`src/rtl/tetris_pkg.sv`:
```
// Shared definitions for the falling-piece logic: move encodings, scanner states
// and default playfield / piece dimensions.
package tetris_pkg;

    localparam int DEFAULT_FIELD_W = 10;
    localparam int DEFAULT_FIELD_H = 10;
    localparam int DEFAULT_BLK     = 3;

    typedef enum logic [1:0] {
        MODE_DOWN  = 2'b00,
        MODE_LEFT  = 2'b01,
        MODE_RIGHT = 2'b10,
        MODE_PROBE = 2'b11
    } mode_t;

    typedef enum logic [1:0] {
        IDLE,
        SCAN,
        DONE
    } state_t;

endpackage

```
`src/rtl/piece_collision_scanner_cell_probe.sv`:
```
// Combinational test of one displaced piece cell against the field edges and
// the occupancy map.
module cell_probe
    import tetris_pkg::*;
#(
    parameter int FIELD_W = DEFAULT_FIELD_W,
    parameter int FIELD_H = DEFAULT_FIELD_H,
    parameter int BLK     = DEFAULT_BLK,
    parameter int COORD_W = 4,
    localparam int RC_W   = (BLK > 1) ? $clog2(BLK) : 1
) (
    input  logic [COORD_W-1:0]         blockX,
    input  logic [COORD_W-1:0]         blockY,
    input  logic [RC_W-1:0]            r,
    input  logic [RC_W-1:0]            c,
    input  logic signed [1:0]          dx,
    input  logic signed [1:0]          dy,
    input  logic [FIELD_W*FIELD_H-1:0] field,
    output logic                       out_of_bounds,
    output logic                       occupied
);

    localparam int TW = COORD_W + 2;
    localparam int IW = $clog2(FIELD_W * FIELD_H);

    logic signed [TW-1:0] tx;
    logic signed [TW-1:0] ty;
    logic [IW-1:0]        lin;

    // Two guard bits keep a step off the left edge (-1) distinguishable from a large column.
    assign tx = TW'(blockX) + TW'(c) + TW'(dx);
    assign ty = TW'(blockY) + TW'(r) + TW'(dy);

    assign out_of_bounds = tx[TW-1] || ty[TW-1]
                        || (tx >= $signed(TW'(FIELD_W)))
                        || (ty >= $signed(TW'(FIELD_H)));

    assign lin = IW'(ty[TW-2:0]) * IW'(FIELD_W) + IW'(tx[TW-2:0]);

    always_comb begin
        occupied = 1'b0;
        if (!out_of_bounds) begin
            occupied = field[lin];
        end
    end

endmodule

```
`src/rtl/piece_collision_scanner.sv`:
```
// Sequential collision checker: walks the latched piece mask one cell per cycle
// and stops at the first cell that would leave the field or hit an occupied cell.
module piece_collision_scanner
    import tetris_pkg::*;
#(
    parameter int FIELD_W = DEFAULT_FIELD_W,
    parameter int FIELD_H = DEFAULT_FIELD_H,
    parameter int BLK     = DEFAULT_BLK,
    parameter int COORD_W = 4,
    localparam int CNT_W  = $clog2(BLK * BLK),
    localparam int RC_W   = (BLK > 1) ? $clog2(BLK) : 1
) (
    input  logic                       clock,
    input  logic                       reset,
    input  logic                       start,
    input  logic [1:0]                 mode,
    input  logic [FIELD_W*FIELD_H-1:0] field,
    input  logic [BLK*BLK-1:0]         block,
    input  logic [COORD_W-1:0]         blockX,
    input  logic [COORD_W-1:0]         blockY,
    output logic                       busy,
    output logic                       done,
    output logic                       collide,
    output logic [CNT_W-1:0]           hit_idx
);

    state_t               state;
    state_t               state_next;
    logic [CNT_W-1:0]     cnt;
    mode_t                mode_q;
    logic [BLK*BLK-1:0]   block_q;
    logic [COORD_W-1:0]   x_q;
    logic [COORD_W-1:0]   y_q;
    logic signed [1:0]    dx;
    logic signed [1:0]    dy;
    logic [RC_W-1:0]      r;
    logic [RC_W-1:0]      c;
    logic                 oob;
    logic                 occ;
    logic                 cell_hit;
    logic                 last_cell;

    assign r = RC_W'(cnt / CNT_W'(BLK));
    assign c = RC_W'(cnt % CNT_W'(BLK));

    always_comb begin
        dx = 2'sd0;
        dy = 2'sd0;
        case (mode_q)
            MODE_DOWN:  dy = 2'sd1;
            MODE_LEFT:  dx = -2'sd1;
            MODE_RIGHT: dx = 2'sd1;
            default:    ;
        endcase
    end

    cell_probe #(
        .FIELD_W (FIELD_W),
        .FIELD_H (FIELD_H),
        .BLK     (BLK),
        .COORD_W (COORD_W)
    ) u_probe (
        .blockX        (x_q),
        .blockY        (y_q),
        .r             (r),
        .c             (c),
        .dx            (dx),
        .dy            (dy),
        .field         (field),
        .out_of_bounds (oob),
        .occupied      (occ)
    );

    // Empty mask positions never collide, so an all-zero mask runs to the last cell.
    assign cell_hit  = block_q[cnt] && (oob || occ);
    assign last_cell = (cnt == CNT_W'(BLK * BLK - 1));

    assign busy = (state != IDLE);
    assign done = (state == DONE);

    always_comb begin
        state_next = state;
        case (state)
            IDLE:    if (start) state_next = SCAN;
            SCAN:    if (cell_hit || last_cell) state_next = DONE;
            DONE:    state_next = IDLE;
            default: state_next = IDLE;
        endcase
    end

    always_ff @(posedge clock or posedge reset) begin
        if (reset) begin
            state <= IDLE;
        end else begin
            state <= state_next;
        end
    end

    // Results only move on the edge that enters DONE and are held otherwise.
    always_ff @(posedge clock or posedge reset) begin
        if (reset) begin
            cnt     <= '0;
            mode_q  <= MODE_DOWN;
            block_q <= '0;
            x_q     <= '0;
            y_q     <= '0;
            collide <= 1'b0;
            hit_idx <= '0;
        end else begin
            case (state)
                IDLE: begin
                    if (start) begin
                        mode_q  <= mode_t'(mode);
                        block_q <= block;
                        x_q     <= blockX;
                        y_q     <= blockY;
                        cnt     <= '0;
                    end
                end
                SCAN: begin
                    if (cell_hit) begin
                        collide <= 1'b1;
                        hit_idx <= cnt;
                    end else if (last_cell) begin
                        collide <= 1'b0;
                        hit_idx <= '0;
                    end else begin
                        cnt <= cnt + CNT_W'(1);
                    end
                end
                default: ;
            endcase
        end
    end

endmodule

```
`config.mk`:
```
export PLATFORM = ihp-sg13g2
export DESIGN_NAME = piece_collision_scanner
export DESIGN_NICKNAME = d
export VERILOG_FILES = /design/src/rtl/tetris_pkg.sv /design/src/rtl/piece_collision_scanner_cell_probe.sv /design/src/rtl/piece_collision_scanner.sv
export SDC_FILE = /design/constraint.sdc
export NUM_CORES = 1
export LEC_CHECK = 0
export ABC_AREA = 1
export BUFFER_PORTS_ARGS = -buffer_cell sg13g2_buf_1
export CORE_AREA = 25 25 150 153
export CTS_CLUSTER_DIAMETER = 120
export CTS_CLUSTER_SIZE = 8
export DETAILED_ROUTE_END_ITERATION = 12
export DIE_AREA = 0 0 175 178
export GPL_TIMING_DRIVEN = 0
export SLEW_MARGIN = 20
export SYNTH_ARGS = -nofsm -noshare
export SYNTH_HDL_FRONTEND = slang
export SYNTH_HIERARCHICAL = 1
export SYNTH_SLANG_ARGS = --single-unit
```
`constraint.sdc`:
```
create_clock -name clock -period 8.1 [get_ports clock]
set_clock_uncertainty 0.15 [all_clocks]
set_input_delay 0.405 -clock clock [delete_from_list [all_inputs] [get_ports clock]]
set_output_delay 0.405 -clock clock [all_outputs]
set_load 0.02 [all_outputs]
```
==> PnR_summary.wiki, run 1 <==
{| class="wikitable"
! Metric !! Value
|-
| Place WS || 4.22 ns
|-
| Clock tree from TritonCTS || done
|-
| Floorplan die width || 175 um
|-
| Slowest Stage Delay on Critical Path || 0.24 ns
|-
| First-pass GRT wire length || 25,000 um
|-
| Hold bufs inserted after CTS || 0
|-
| Critical path endpoint category || flip-flop
|-
| Min-Delay Path Depth || 2
|-
| Number of stages on the worst setup path || 33
|-
| Top routing layer in use || Metal4
|-
| Combined area of all synthesized cells || 6100 um2
|-
| Number of warnings reported in the yosys synthesis log || 4
|-
| Number of gates given a new drive strength after cts || 0
|-
| Cell count after placement || 679
|-
| Worst min-delay path category || reg2reg
|-
| DR WL/cell || 23.2 um
|-
| CP max FO || 8
|-
| Post-Route Setup TNS || 0 ns
|-
| Placeable core area || 15,500 um2
|-
| Final routed wirelength across all metal layers || 16,000 um
|-
| Flops & latches, synth || 30
|-
| Total buffers and inverters traversed by the critical path || 7
|-
| Number of antenna violations at the first check in global routing || 0
|-
| Cell at the slowest stage of the critical path || sg13g2_buf_1
|-
| Num tapcells || 0
|-
| Number of hold violations in the final report || 0
|-
| Max_slew headroom || 86.0%
|-
| Worst-case clock buffer depth || 2
|-
| CTS clk-pin slew, worst paths || 0.04 ns
|-
| Detailed router's first-iteration violation count || 206
|-
| Library cell occupying the most area in the post-synthesis netlist || sg13g2_dfrbpq_1
|-
| Final cycle utilization of the critical path || 47.9%
|-
| Non-Filler Instances || 690
|-
| Final critical-path setup slack || 4.22 ns
|-
| H-tree Lvls || 3
|-
| Transition time of the tightest slew-check pin || 0.351 ns
|-
| Number of antenna diodes || 0
|-
| Library cells used by synthesis || 28
|-
| Tmin final || 3.88 ns
|-
| Setup Crit Path Kind || reg2reg
|-
| Worst path required time || 8.05 ns
|-
| CP most frequent cell || sg13g2_nand2_1
|-
| Vias in the first global route || 3,796
|-
| Proportion of netlist area held by the largest area contributor || 24.1%
|-
| Nets || 812
|-
| Vias per cell || 5.39
|-
| Number of primary I/O pins || 129
|-
| Number of rows created at floorplan || 33
|-
| Final Wtd Congestion || 0.528
|-
| Commonest cells after routing, fill and taps aside || sg13g2_buf_1 (163), sg13g2_nand2_1 (102), sg13g2_o21ai_1 (70), sg13g2_nor2_1 (51)
|-
| Remaining Overflow, GRT || 0
|-
| Count of cells along the worst register-to-register path || 33
|-
| Number of vias after detailed routing || 3,718
|-
| Overall routing resource usage || 7.04%
|-
| Routed length on Metal2 || 9450 um
|-
| DP Wirelength || 14,100 um
|-
| Leading post-synthesis cells by cell area || sg13g2_dfrbpq_1 (24%), sg13g2_nand2_1 (12%), sg13g2_o21ai_1 (10%)
|-
| TritonCTS Buffers || 9
|-
| Later-pin clock latency in the skew report || 0.22 ns
|-
| Post-CTS Setup Inserts || 0
|-
| Die height || 178 um
|-
| Number of iterations in the first detailed-routing pass || 4
|-
| Number of clock sinks || 30
|-
| Clock tree root buffer cell || sg13g2_buf_4
|-
| Metal4 WL || 473 um
|-
| Total of buffers placed on input and output ports || 128
|-
| Number of instances in the synthesized netlist || 523
|-
| Avg Synthesized Cell Area || 11.7 um2
|-
| Share of cells above drive strength 1 || 8.41%
|-
| Setup repair after global routing missed its margin || no
|-
| Status || completed
|-
| Proportion of synthesized chip area in sequential cells || 24.1%
|-
| Pin count of the biggest net entering global routing || 9
|-
| Category of the worst setup path launch point || flip-flop
|-
| Drc violations || 0
|-
| Pins over their fanout limit || 0
|-
| Initial Utilization || 39.3%
|-
| Layout overhead on the synthesized area || 20.9%
|-
| Arrival time of the worst setup path || 3.83 ns
|-
| Total die area || 31,200 um2
|-
| Worst hold slack across all endpoints || 0.142 ns
|-
| Wire length on Metal3 || 6090 um
|-
| Slew Limit Fails || 0
|-
| Final setup vio count || 0
|-
| Number of max-cap violations || 0
|-
| Most frequent standard cell in the layout excluding fill and tap cells || sg13g2_buf_1
|-
| Highest clock rate || 0.258 GHz
|-
| Dominant delay contributor by cell family on the critical path || simple AND/OR/NAND/NOR gates
|-
| Antenna viol nets, final || 0
|}
## Yosys cell counts
library cell / n
sg13g2_nand3_1: 34
sg13g2_nand2_2: 21
sg13g2_xnor2_1: 23
sg13g2_mux2_2: 1
sg13g2_nor2b_2: 3
sg13g2_inv_4: 1
sg13g2_mux2_1: 27
sg13g2_dfrbpq_1: 30
sg13g2_or2_1: 1
sg13g2_nor2_1: 51
sg13g2_buf_2: 3
sg13g2_buf_1: 11
sg13g2_buf_4: 1
sg13g2_buf_8: 2
sg13g2_tielo: 1
sg13g2_a21oi_2: 4
sg13g2_nand2_1: 102
sg13g2_nor2b_1: 8
sg13g2_nand4_1: 1
sg13g2_a21oi_1: 25
sg13g2_nor2_2: 5
sg13g2_inv_1: 40
sg13g2_buf_16: 3
sg13g2_inv_2: 5
sg13g2_nand2b_1: 42
sg13g2_nor3_1: 7
sg13g2_xor2_1: 1
sg13g2_o21ai_1: 70
## final timing paths
check / start / end / slack, ns
worst max-delay path: cnt[0] / cnt[3] / 4.22
worst min-delay path: hit_idx[0] / hit_idx[0] / 0.14
worst max register to register: cnt[0] / cnt[3] / 4.22
worst min register to register: hit_idx[0] / hit_idx[0] / 0.14
max in group asynchronous: reset / y_q[1] / 7.08
min in group asynchronous: reset / x_q[2] / 0.40
## state kept, by name, summed over array words and instances, names as in the netlist
| name | cells |
|---|---|
| hit_idx | 4 |
| cnt | 4 |
| collide | 1 |
| y_q | 4 |
| x_q | 4 |
| state | 2 |
| mode_q | 2 |
| block_q | 9 |
## stage by stage
stage / util, % / area [um2]
2_1_floorplan: - / 6130
3_3_place_gp: 45.5 / 7060
3_5_place_dp: 46.6 / 7230
4_1_cts: 47.6 / 7380
5_1_grt: 47.6 / 7380
6_report: 47.6 / 7380
## worst min-delay path, stage by stage, from the launching register on
cell	delay, ns
sg13g2_dfrbpq_1	0.18
sg13g2_nand2_1	0.04
sg13g2_o21ai_1	0.04
## layout make-up
| type | instances | area [um2] |
|---|---|---|
| plain buffers | 20 | 305 |
| clock buffers | 9 | 131 |
| clock inverters | 2 | 10.9 |
| fillers | 1018 | 8130 |
| inverters | 46 | 265 |
| multi-input cells | 426 | 4060 |
| flip-flops and latches | 30 | 1470 |
| tie cells | 5 | 36.3 |
| repair buffers | 152 | 1100 |
## cell families after synthesis
kind of cell,count (synthesis),synth area share (%)
DFF,30,24.1
muxes,28,8.36
buffers and inverters,66,9.34
AOI/OAI and AO/OA,99,15.1
other,1,0.119
and+or+nand+nor,275,37.3
xor gates and xnor gates,24,5.71
## layer usage
| metal | up-vias | track usage [%] |
|---|---|---|
| Metal4 | 0 | 0.189 |
| Metal5 | - | 0 |
| Metal3 | 62 | 9.48 |
| Metal2 | 1607 | 19.8 |
| Metal1 | 2049 | - |
Power of run 1 is left out: the tool's default activity adds up to more than one toggle a clock period on the data nets, which glitch-free logic cannot reach.
==> run 2: changes to the inputs <==
--- a/config.mk
+++ b/config.mk
@@ -5,14 +5,15 @@
 export SDC_FILE = /design/constraint.sdc
 export NUM_CORES = 1
 export LEC_CHECK = 0
-export ABC_AREA = 1
+export ABC_AREA = 0
 export BUFFER_PORTS_ARGS = -buffer_cell sg13g2_buf_1
-export CORE_AREA = 25 25 150 153
+export CORE_AREA = 25 25 149 152
 export CTS_CLUSTER_DIAMETER = 120
 export CTS_CLUSTER_SIZE = 8
 export DETAILED_ROUTE_END_ITERATION = 12
-export DIE_AREA = 0 0 175 178
+export DIE_AREA = 0 0 174 177
 export GPL_TIMING_DRIVEN = 0
+export PLACE_DENSITY = 0.66
 export SLEW_MARGIN = 20
 export SYNTH_ARGS = -nofsm -noshare
 export SYNTH_HDL_FRONTEND = slang
==> constraint.sdc (replaced) <==
create_clock -name clock -period 3.4 [get_ports clock]
set_clock_uncertainty 0.15 [all_clocks]
set_input_delay 0.17 -clock clock [delete_from_list [all_inputs] [get_ports clock]]
set_output_delay 0.17 -clock clock [all_outputs]
set_load 0.02 [all_outputs]
==> PnR_summary.wiki, run 2 <==
{| class="wikitable"
! Metric !! Value
|-
| Status || complete, but fails checks
|-
| Failing checks || negative setup slack
|-
| Final routed wirelength across all metal layers || 16,800 um (+5.0%)
|-
| Transition time of the tightest slew-check pin || 0.268 ns (-0.0821 ns)
|-
| Dominant register cell in the synthesized netlist || sg13g2_dfrbpq_1
|-
| Vias per cell || 6.14 (+14%)
|-
| Arrival time of the worst setup path || 3.46 ns (-0.37 ns)
|-
| Share of cells above drive strength 1 || 12.1% (+3.7 points)
|-
| Placed cell area || 7130 um2 (-1.5%)
|-
| Overall routing resource usage || 7.06% (+0.023 points)
|-
| Final instance area || 8360 um2 (+13%)
|-
| Library cells used by synthesis || 36 (+29%)
|-
| Number of warnings reported in the yosys synthesis log || 4 (unchanged)
|-
| Pin count of the biggest net entering global routing || 11 (+2)
|-
| Floorplan die width || 174 um (-0.57%)
|-
| Drc violations || 0 (unchanged)
|-
| TritonCTS Buffers || 9 (unchanged)
|-
| Total of buffers placed on input and output ports || 128 (unchanged)
|-
| Largest register FFs || 9 (unchanged)
|-
| Slowest Stage Delay on Critical Path || 0.21 ns (-0.03 ns)
|-
| Number of instances in the synthesized netlist || 365 (-30%)
|-
| Initial Utilization || 39.0% (-0.39 points)
|-
| Number of clock sinks || 30 (unchanged)
|-
| Worst hold slack across all endpoints || 0.0803 ns (-0.0615 ns)
|-
| Pins over their fanout limit || 0 (unchanged)
|-
| Max_slew headroom || 89.3% (+3.3 points)
|-
| CP max FO || 6 (-2)
|-
| Most frequent cell after synthesis || sg13g2_mux4_1
|-
| Total buffers and inverters traversed by the critical path || 4 (-3)
|-
| Highest clock rate || 0.285 GHz (+11%)
|-
| CTS clk-pin slew, worst paths || 0.04 ns (about the same)
|-
| Worst-case clock buffer depth || 2 (unchanged)
|-
| Routed length on Metal2 || 9070 um (-4.0%)
|-
| Slew Limit Fails || 0 (unchanged)
|-
| Proportion of netlist area held by the largest area contributor || 24.5% (+0.43 points)
|-
| Number of primary I/O pins || 129 (unchanged)
|-
| Number of rows created at floorplan || 33 (unchanged)
|-
| Most frequent standard cell in the layout excluding fill and tap cells || sg13g2_buf_1
|-
| DP Wirelength || 13,100 um (-7.0%)
|-
| Commonest cells after routing, fill and taps aside || sg13g2_buf_1 (213), sg13g2_mux4_1 (33), sg13g2_mux2_1 (31), sg13g2_nand2_1 (27), sg13g2_dfrbpq_1 (26)
|-
| Number of hold violations in the final report || 0 (unchanged)
|-
| Final setup vio count || 9 (+9)
|-
| Nets || 737 (-9.2%)
|-
| Clock tree from TritonCTS || done
|-
| Number of iterations in the first detailed-routing pass || 5 (+1)
|-
| Placeable core area || 15,400 um2 (-0.77%)
|-
| Worst path required time || 3.35 ns (-4.70 ns)
|-
| Total die area || 30,800 um2 (-1.1%)
|-
| Cell at the slowest stage of the critical path || sg13g2_dfrbpq_2
|-
| DR WL/cell || 27.1 um (+17%)
|-
| Final critical-path setup slack || -0.103 ns (-4.32 ns)
|-
| Die height || 177 um (-0.56%)
|-
| Most used standard cells in the synthesized netlist || sg13g2_mux4_1 (33), sg13g2_mux2_1 (31), sg13g2_dfrbpq_1 (30)
|-
| Critical path endpoint category || flip-flop
|-
| Proportion of synthesized chip area in sequential cells || 24.5% (+0.43 points)
|-
| Setup repair after global routing missed its margin || yes
|-
| Flops & latches, synth || 30 (unchanged)
|-
| Later-pin clock latency in the skew report || 0.22 ns (about the same)
|-
| Non-Filler Instances || 620 (-10%)
|-
| Metal4 WL || 698 um (+48%)
|-
| Vias in the first global route || 3,816 (+0.53%)
|-
| Largest register by flop count || block_q
|-
| Number of antenna diodes || 0 (unchanged)
|-
| Number of max-cap violations || 0 (unchanged)
|-
| Final Wtd Congestion || 0.608 (+15%)
|-
| Library cell occupying the most area in the post-synthesis netlist || sg13g2_dfrbpq_1
|-
| Wire length on Metal3 || 7030 um (+15%)
|-
| Tmin final || 3.50 ns (-0.379 ns)
|-
| Fillers || 843 (-17%)
|-
| Clock tree root buffer cell || sg13g2_buf_4
|-
| Remaining Overflow, GRT || 0 (unchanged)
|-
| Layout overhead on the synthesized area || 39.5%
|-
| Dominant delay contributor by cell family on the critical path || compound AO/OA/AOI/OAI gates
|-
| First-pass GRT wire length || 25,500 um (+1.7%)
|-
| Avg Synthesized Cell Area || 16.4 um2 (+41%)
|-
| Leading post-synthesis cells by cell area || sg13g2_dfrbpq_1 (25%), sg13g2_mux4_1 (21%), sg13g2_mux2_1 (9.4%)
|-
| Worst min-delay path category || in2reg
|-
| Num tapcells || 0 (unchanged)
|-
| Combined area of all synthesized cells || 5990 um2 (-1.8%)
|-
| Number of antenna violations at the first check in global routing || 0 (unchanged)
|-
| Detailed router's first-iteration violation count || 285 (+38%)
|-
| Setup Crit Path Kind || reg2reg
|-
| R2R Setup Slk || -0.10 ns (-4.32 ns)
|-
| Cell count after placement || 517 (-24%)
|-
| Antenna viol nets, final || 0 (unchanged)
|-
| Final cycle utilization of the critical path || 103% (+55 points)
|-
| H-tree Lvls || 3 (unchanged)
|-
| Category of the worst setup path launch point || flip-flop
|-
| Number of vias after detailed routing || 3,809 (+2.4%)
|}
[run 2: what timing repair did]
| action | 4_1_cts | 5_1_grt |
|---|---|---|
| setup buffers | 53 | 18 |
| gates cloned | 0 | 0 |
| hold endpoints to repair | 17 | 2 |
| hold buffers | 17 | 2 |
| pin swaps | 30 | 23 |
| gates resized for setup | 43 | 7 |
| setup endpoints to repair | 11 | 11 |
[run 2: through the flow]
step	utilization, %	setup slack [ns]	setup TNS, ns
CTS	53.1	0.00394	0
global placement	45.2	-0.662	-6.18
detailed placement	46.3	-1.08	-11.05
floorplan	-	-0.0909	-0.283
finish	54.3	-0.103	-0.683
global route	54.3	-0.301	-2.73
[run 2: kinds of logic after synthesis]
logic type / share of synthesized area, %
buffers and inverters: 5.39
xor gates and xnor gates: 5.57
DFF: 24.5
muxes: 30.4
AOI/OAI and AO/OA: 12.9
and+or+nand+nor: 21.2
other: 0.121
[run 2: worst paths after layout]
| check | startpoint | end | cells after the start |
|---|---|---|---|
| worst min register to register | hit_idx[3] | hit_idx[3] | 2 |
| max in group asynchronous | reset | block_q[7] | 4 |
| min in group asynchronous | reset | cnt[3] | 3 |
| worst min-delay path | start | cnt[0] | 3 |
| worst max register to register | cnt[0] | hit_idx[2] | 25 |
| worst max-delay path | cnt[0] | hit_idx[2] | 25 |
[run 2: worst reg2reg max path, stage delays in order (launching register included)]
cell	delay, ns
sg13g2_dfrbpq_2	0.21
sg13g2_buf_16	0.08
sg13g2_inv_8	0.03
sg13g2_a21oi_2	0.06
sg13g2_a21oi_2	0.04
sg13g2_o21ai_1	0.16
sg13g2_xnor2_1	0.17
sg13g2_o21ai_1	0.14
sg13g2_buf_2	0.13
sg13g2_nand3_1	0.13
sg13g2_a21o_1	0.16
sg13g2_or4_1	0.21
sg13g2_o21ai_1	0.20
sg13g2_a221oi_1	0.12
sg13g2_a21oi_1	0.12
sg13g2_a21oi_2	0.07
sg13g2_xor2_1	0.13
sg13g2_or3_1	0.17
sg13g2_a21o_1	0.12
sg13g2_a21oi_2	0.05
sg13g2_or2_1	0.11
sg13g2_o21ai_1	0.07
sg13g2_or3_1	0.18
sg13g2_buf_8	0.09
sg13g2_nor2_2	0.11
sg13g2_mux2_1	0.19
[run 2: layer usage]
metal / vias up / track usage (%) / part of all wire (%)
Metal2: 1750 / 18.4 / 54
Metal4: 4 / 0.145 / 4.1
Metal3: 132 / 10.6 / 42
Metal5: - / 0 / 0.15
Metal1: 1923 / - / -
[run 2: area by class of cell]
cell class                 count  area, um2  share of cell area [%]
buffer                        21        216                    2.58
clock buffer                  14        167                    2.00
clock inverter                 2       10.9                   0.130
inverter                      12       83.5                   0.998
multi-input combinational    298       4270                    51.1
sequential                    30       1480                    17.7
tie                            2       14.5                   0.174
timing repair buffer         241       2120                    25.4
Power of run 2 is left out for the same reason.
==> run 3: changes to the inputs <==
--- a/config.mk
+++ b/config.mk
@@ -9,11 +9,11 @@
 export BUFFER_PORTS_ARGS = -buffer_cell sg13g2_buf_1
 export CORE_AREA = 25 25 149 152
 export CTS_CLUSTER_DIAMETER = 120
-export CTS_CLUSTER_SIZE = 8
 export DETAILED_ROUTE_END_ITERATION = 12
 export DIE_AREA = 0 0 174 177
 export GPL_TIMING_DRIVEN = 0
 export PLACE_DENSITY = 0.66
+export SETUP_SLACK_MARGIN = 0.4
 export SLEW_MARGIN = 20
 export SYNTH_ARGS = -nofsm -noshare
 export SYNTH_HDL_FRONTEND = slang
==> PnR_summary.wiki, run 3 (synthesis gave the netlist of run 2 again) <==
{| class="wikitable"
! Metric !! Value
|-
| H-tree Lvls || 3 (unchanged)
|-
| DP Wirelength || 13,100 um (about the same)
|-
| Final setup vio count || 9 (unchanged)
|-
| Count of cells along the worst register-to-register path || 29 (+16%)
|-
| Final critical-path setup slack || -0.0783 ns (+0.0251 ns)
|-
| Largest register FFs || 9 (unchanged)
|-
| Antenna viol nets, final || 0 (unchanged)
|-
| Layout overhead on the synthesized area || 42.3%
|-
| Number of vias after detailed routing || 3,801 (-0.21%)
|-
| Clock tree root buffer cell || sg13g2_buf_4
|-
| Largest register by flop count || block_q
|-
| Pin count of the biggest net entering global routing || 11 (unchanged)
|-
| Setup repair after global routing missed its margin || yes
|-
| Later-pin clock latency in the skew report || 0.23 ns (about the same)
|-
| Number of antenna violations at the first check in global routing || 0 (unchanged)
|-
| Number of antenna diodes || 0 (unchanged)
|-
| Final routed wirelength across all metal layers || 17,000 um (+0.92%)
|-
| Num tapcells || 0 (unchanged)
|-
| Setup Crit Path Kind || reg2reg
|-
| Number of rows created at floorplan || 33 (unchanged)
|-
| Share of cells above drive strength 1 || 13.8% (+1.7 points)
|-
| Arrival time of the worst setup path || 3.43 ns (-0.03 ns)
|-
| Fillers || 852 (+1.1%)
|-
| Remaining Overflow, GRT || 0 (unchanged)
|-
| Slew Limit Fails || 0 (unchanged)
|-
| Nets || 741 (+0.54%)
|-
| Detailed router's first-iteration violation count || 202 (-29%)
|-
| DR WL/cell || 27.2 um (+0.27%)
|-
| Clock tree from TritonCTS || done
|-
| Placeable core area || 15,400 um2 (unchanged)
|-
| Overall routing resource usage || 7.27% (+0.21 points)
|-
| Floorplan die width || 174 um (unchanged)
|-
| Failing checks || negative setup slack
|-
| Vias in the first global route || 3,921 (+2.8%)
|-
| Final Wtd Congestion || 0.614 (+1.0%)
|-
| Critical path endpoint category || flip-flop
|-
| Utilization after layout || 55.5% (+1.1 points)
|-
| Min-Delay Path Depth || 3 (unchanged)
|-
| Number of primary I/O pins || 129 (unchanged)
|-
| Number of clock sinks || 30 (unchanged)
|-
| Die height || 177 um (unchanged)
|-
| Worst path required time || 3.36 ns (about the same)
|-
| Vias per cell || 6.09 (-0.85%)
|-
| Pins over their fanout limit || 0 (unchanged)
|-
| Status || complete, but fails checks
|-
| Transition time of the tightest slew-check pin || 0.271 ns (+0.00210 ns)
|-
| Number of iterations in the first detailed-routing pass || 5 (unchanged)
|-
| Total of buffers placed on input and output ports || 128 (unchanged)
|-
| Worst hold slack across all endpoints || 0.0733 ns (-0.00702 ns)
|-
| CP most frequent cell || sg13g2_buf_2
|-
| Cell at the slowest stage of the critical path || sg13g2_or4_1
|-
| Highest clock rate || 0.287 GHz (+0.72%)
|-
| Commonest cells after routing, fill and taps aside || sg13g2_buf_1 (210), sg13g2_mux4_1 (33), sg13g2_mux2_1 (31), sg13g2_nand2_1 (27), sg13g2_dfrbpq_1 (26)
|-
| Worst-case clock buffer depth || 2 (unchanged)
|-
| Category of the worst setup path launch point || flip-flop
|-
| Most frequent standard cell in the layout excluding fill and tap cells || sg13g2_buf_1
|-
| CTS clk-pin slew, worst paths || 0.04 ns (about the same)
|-
| TritonCTS Buffers || 9 (unchanged)
|-
| CP max FO || 5 (-1)
|-
| Total die area || 30,800 um2 (unchanged)
|-
| Max_slew headroom || 89.2% (about the same)
|-
| Number of max-cap violations || 0 (unchanged)
|-
| Final cycle utilization of the critical path || 102% (-0.74 points)
|-
| Initial Utilization || 39.0% (unchanged)
|-
| Number of hold violations in the final report || 0 (unchanged)
|-
| First-pass GRT wire length || 26,200 um (+2.9%)
|-
| Tmin final || 3.48 ns (-0.0251 ns)
|-
| Worst min-delay path category || in2reg
|-
| Slowest Stage Delay on Critical Path || 0.21 ns (about the same)
|-
| Drc violations || 0 (unchanged)
|}
-- run 3: layer usage --
layer	GRT usage [%]	vias up	routed length [um]
Metal1	-	1934	-
Metal2	18.9	1731	9160
Metal3	11.0	132	7240
Metal4	0.0727	4	526
Metal5	0	-	48
-- run 3: final cells by class --
class                      count  area (um2)  share of cell area, %
multi-input combinational    298        4290                   50.2
timing repair buffer         242        2170                   25.5
sequential                    30        1480                   17.3
buffer                        24         318                   3.72
clock buffer                  14         167                   1.96
inverter                      12        88.9                   1.04
tie                            2        14.5                  0.170
clock inverter                 2        10.9                  0.128
-- run 3: stage by stage --
stage	setup TNS (ns)	setup WS (ns)	instances	area (um2)
after global placement	-6.53	-0.694	494	6960
after global routing	-2.74	-0.306	624	8530
after detailed placement	-10.90	-1.07	517	7130
after CTS	-0.0430	-0.0163	614	8380
after floorplan	-0.283	-0.0909	366	6030
final	-0.471	-0.0783	624	8530
-- run 3: timing repair --
item	4_1_cts	5_1_grt
pin swaps	40	12
hold buffers	19	0
gates resized for setup	54	13
setup endpoints to repair	11	11
setup buffers	62	10
hold endpoints to repair	19	0
-- run 3: path summary, 6_finish.rpt --
kind,start,end,slack (ns)
worst max-delay path,cnt[2],hit_idx[1],-0.08
worst max register to register,cnt[2],hit_idx[1],-0.08
max in group asynchronous,reset,x_q[0],2.48
worst min-delay path,start,cnt[0],0.07
worst min register to register,hit_idx[3],hit_idx[3],0.16
min in group asynchronous,reset,cnt[3],0.28
-- run 3: critical path, delay by kind of cell, from the launching register on --
| kind | cells | cell delay [ns] |
|---|---|---|
| compound gates | 8 | 0.75 |
| xor+xnor | 2 | 0.24 |
| flops | 1 | 0.20 |
| mux | 3 | 0.39 |
| simple gates | 7 | 0.72 |
| buf+inv | 9 | 0.89 |
Power of run 3 is left out for the same reason.
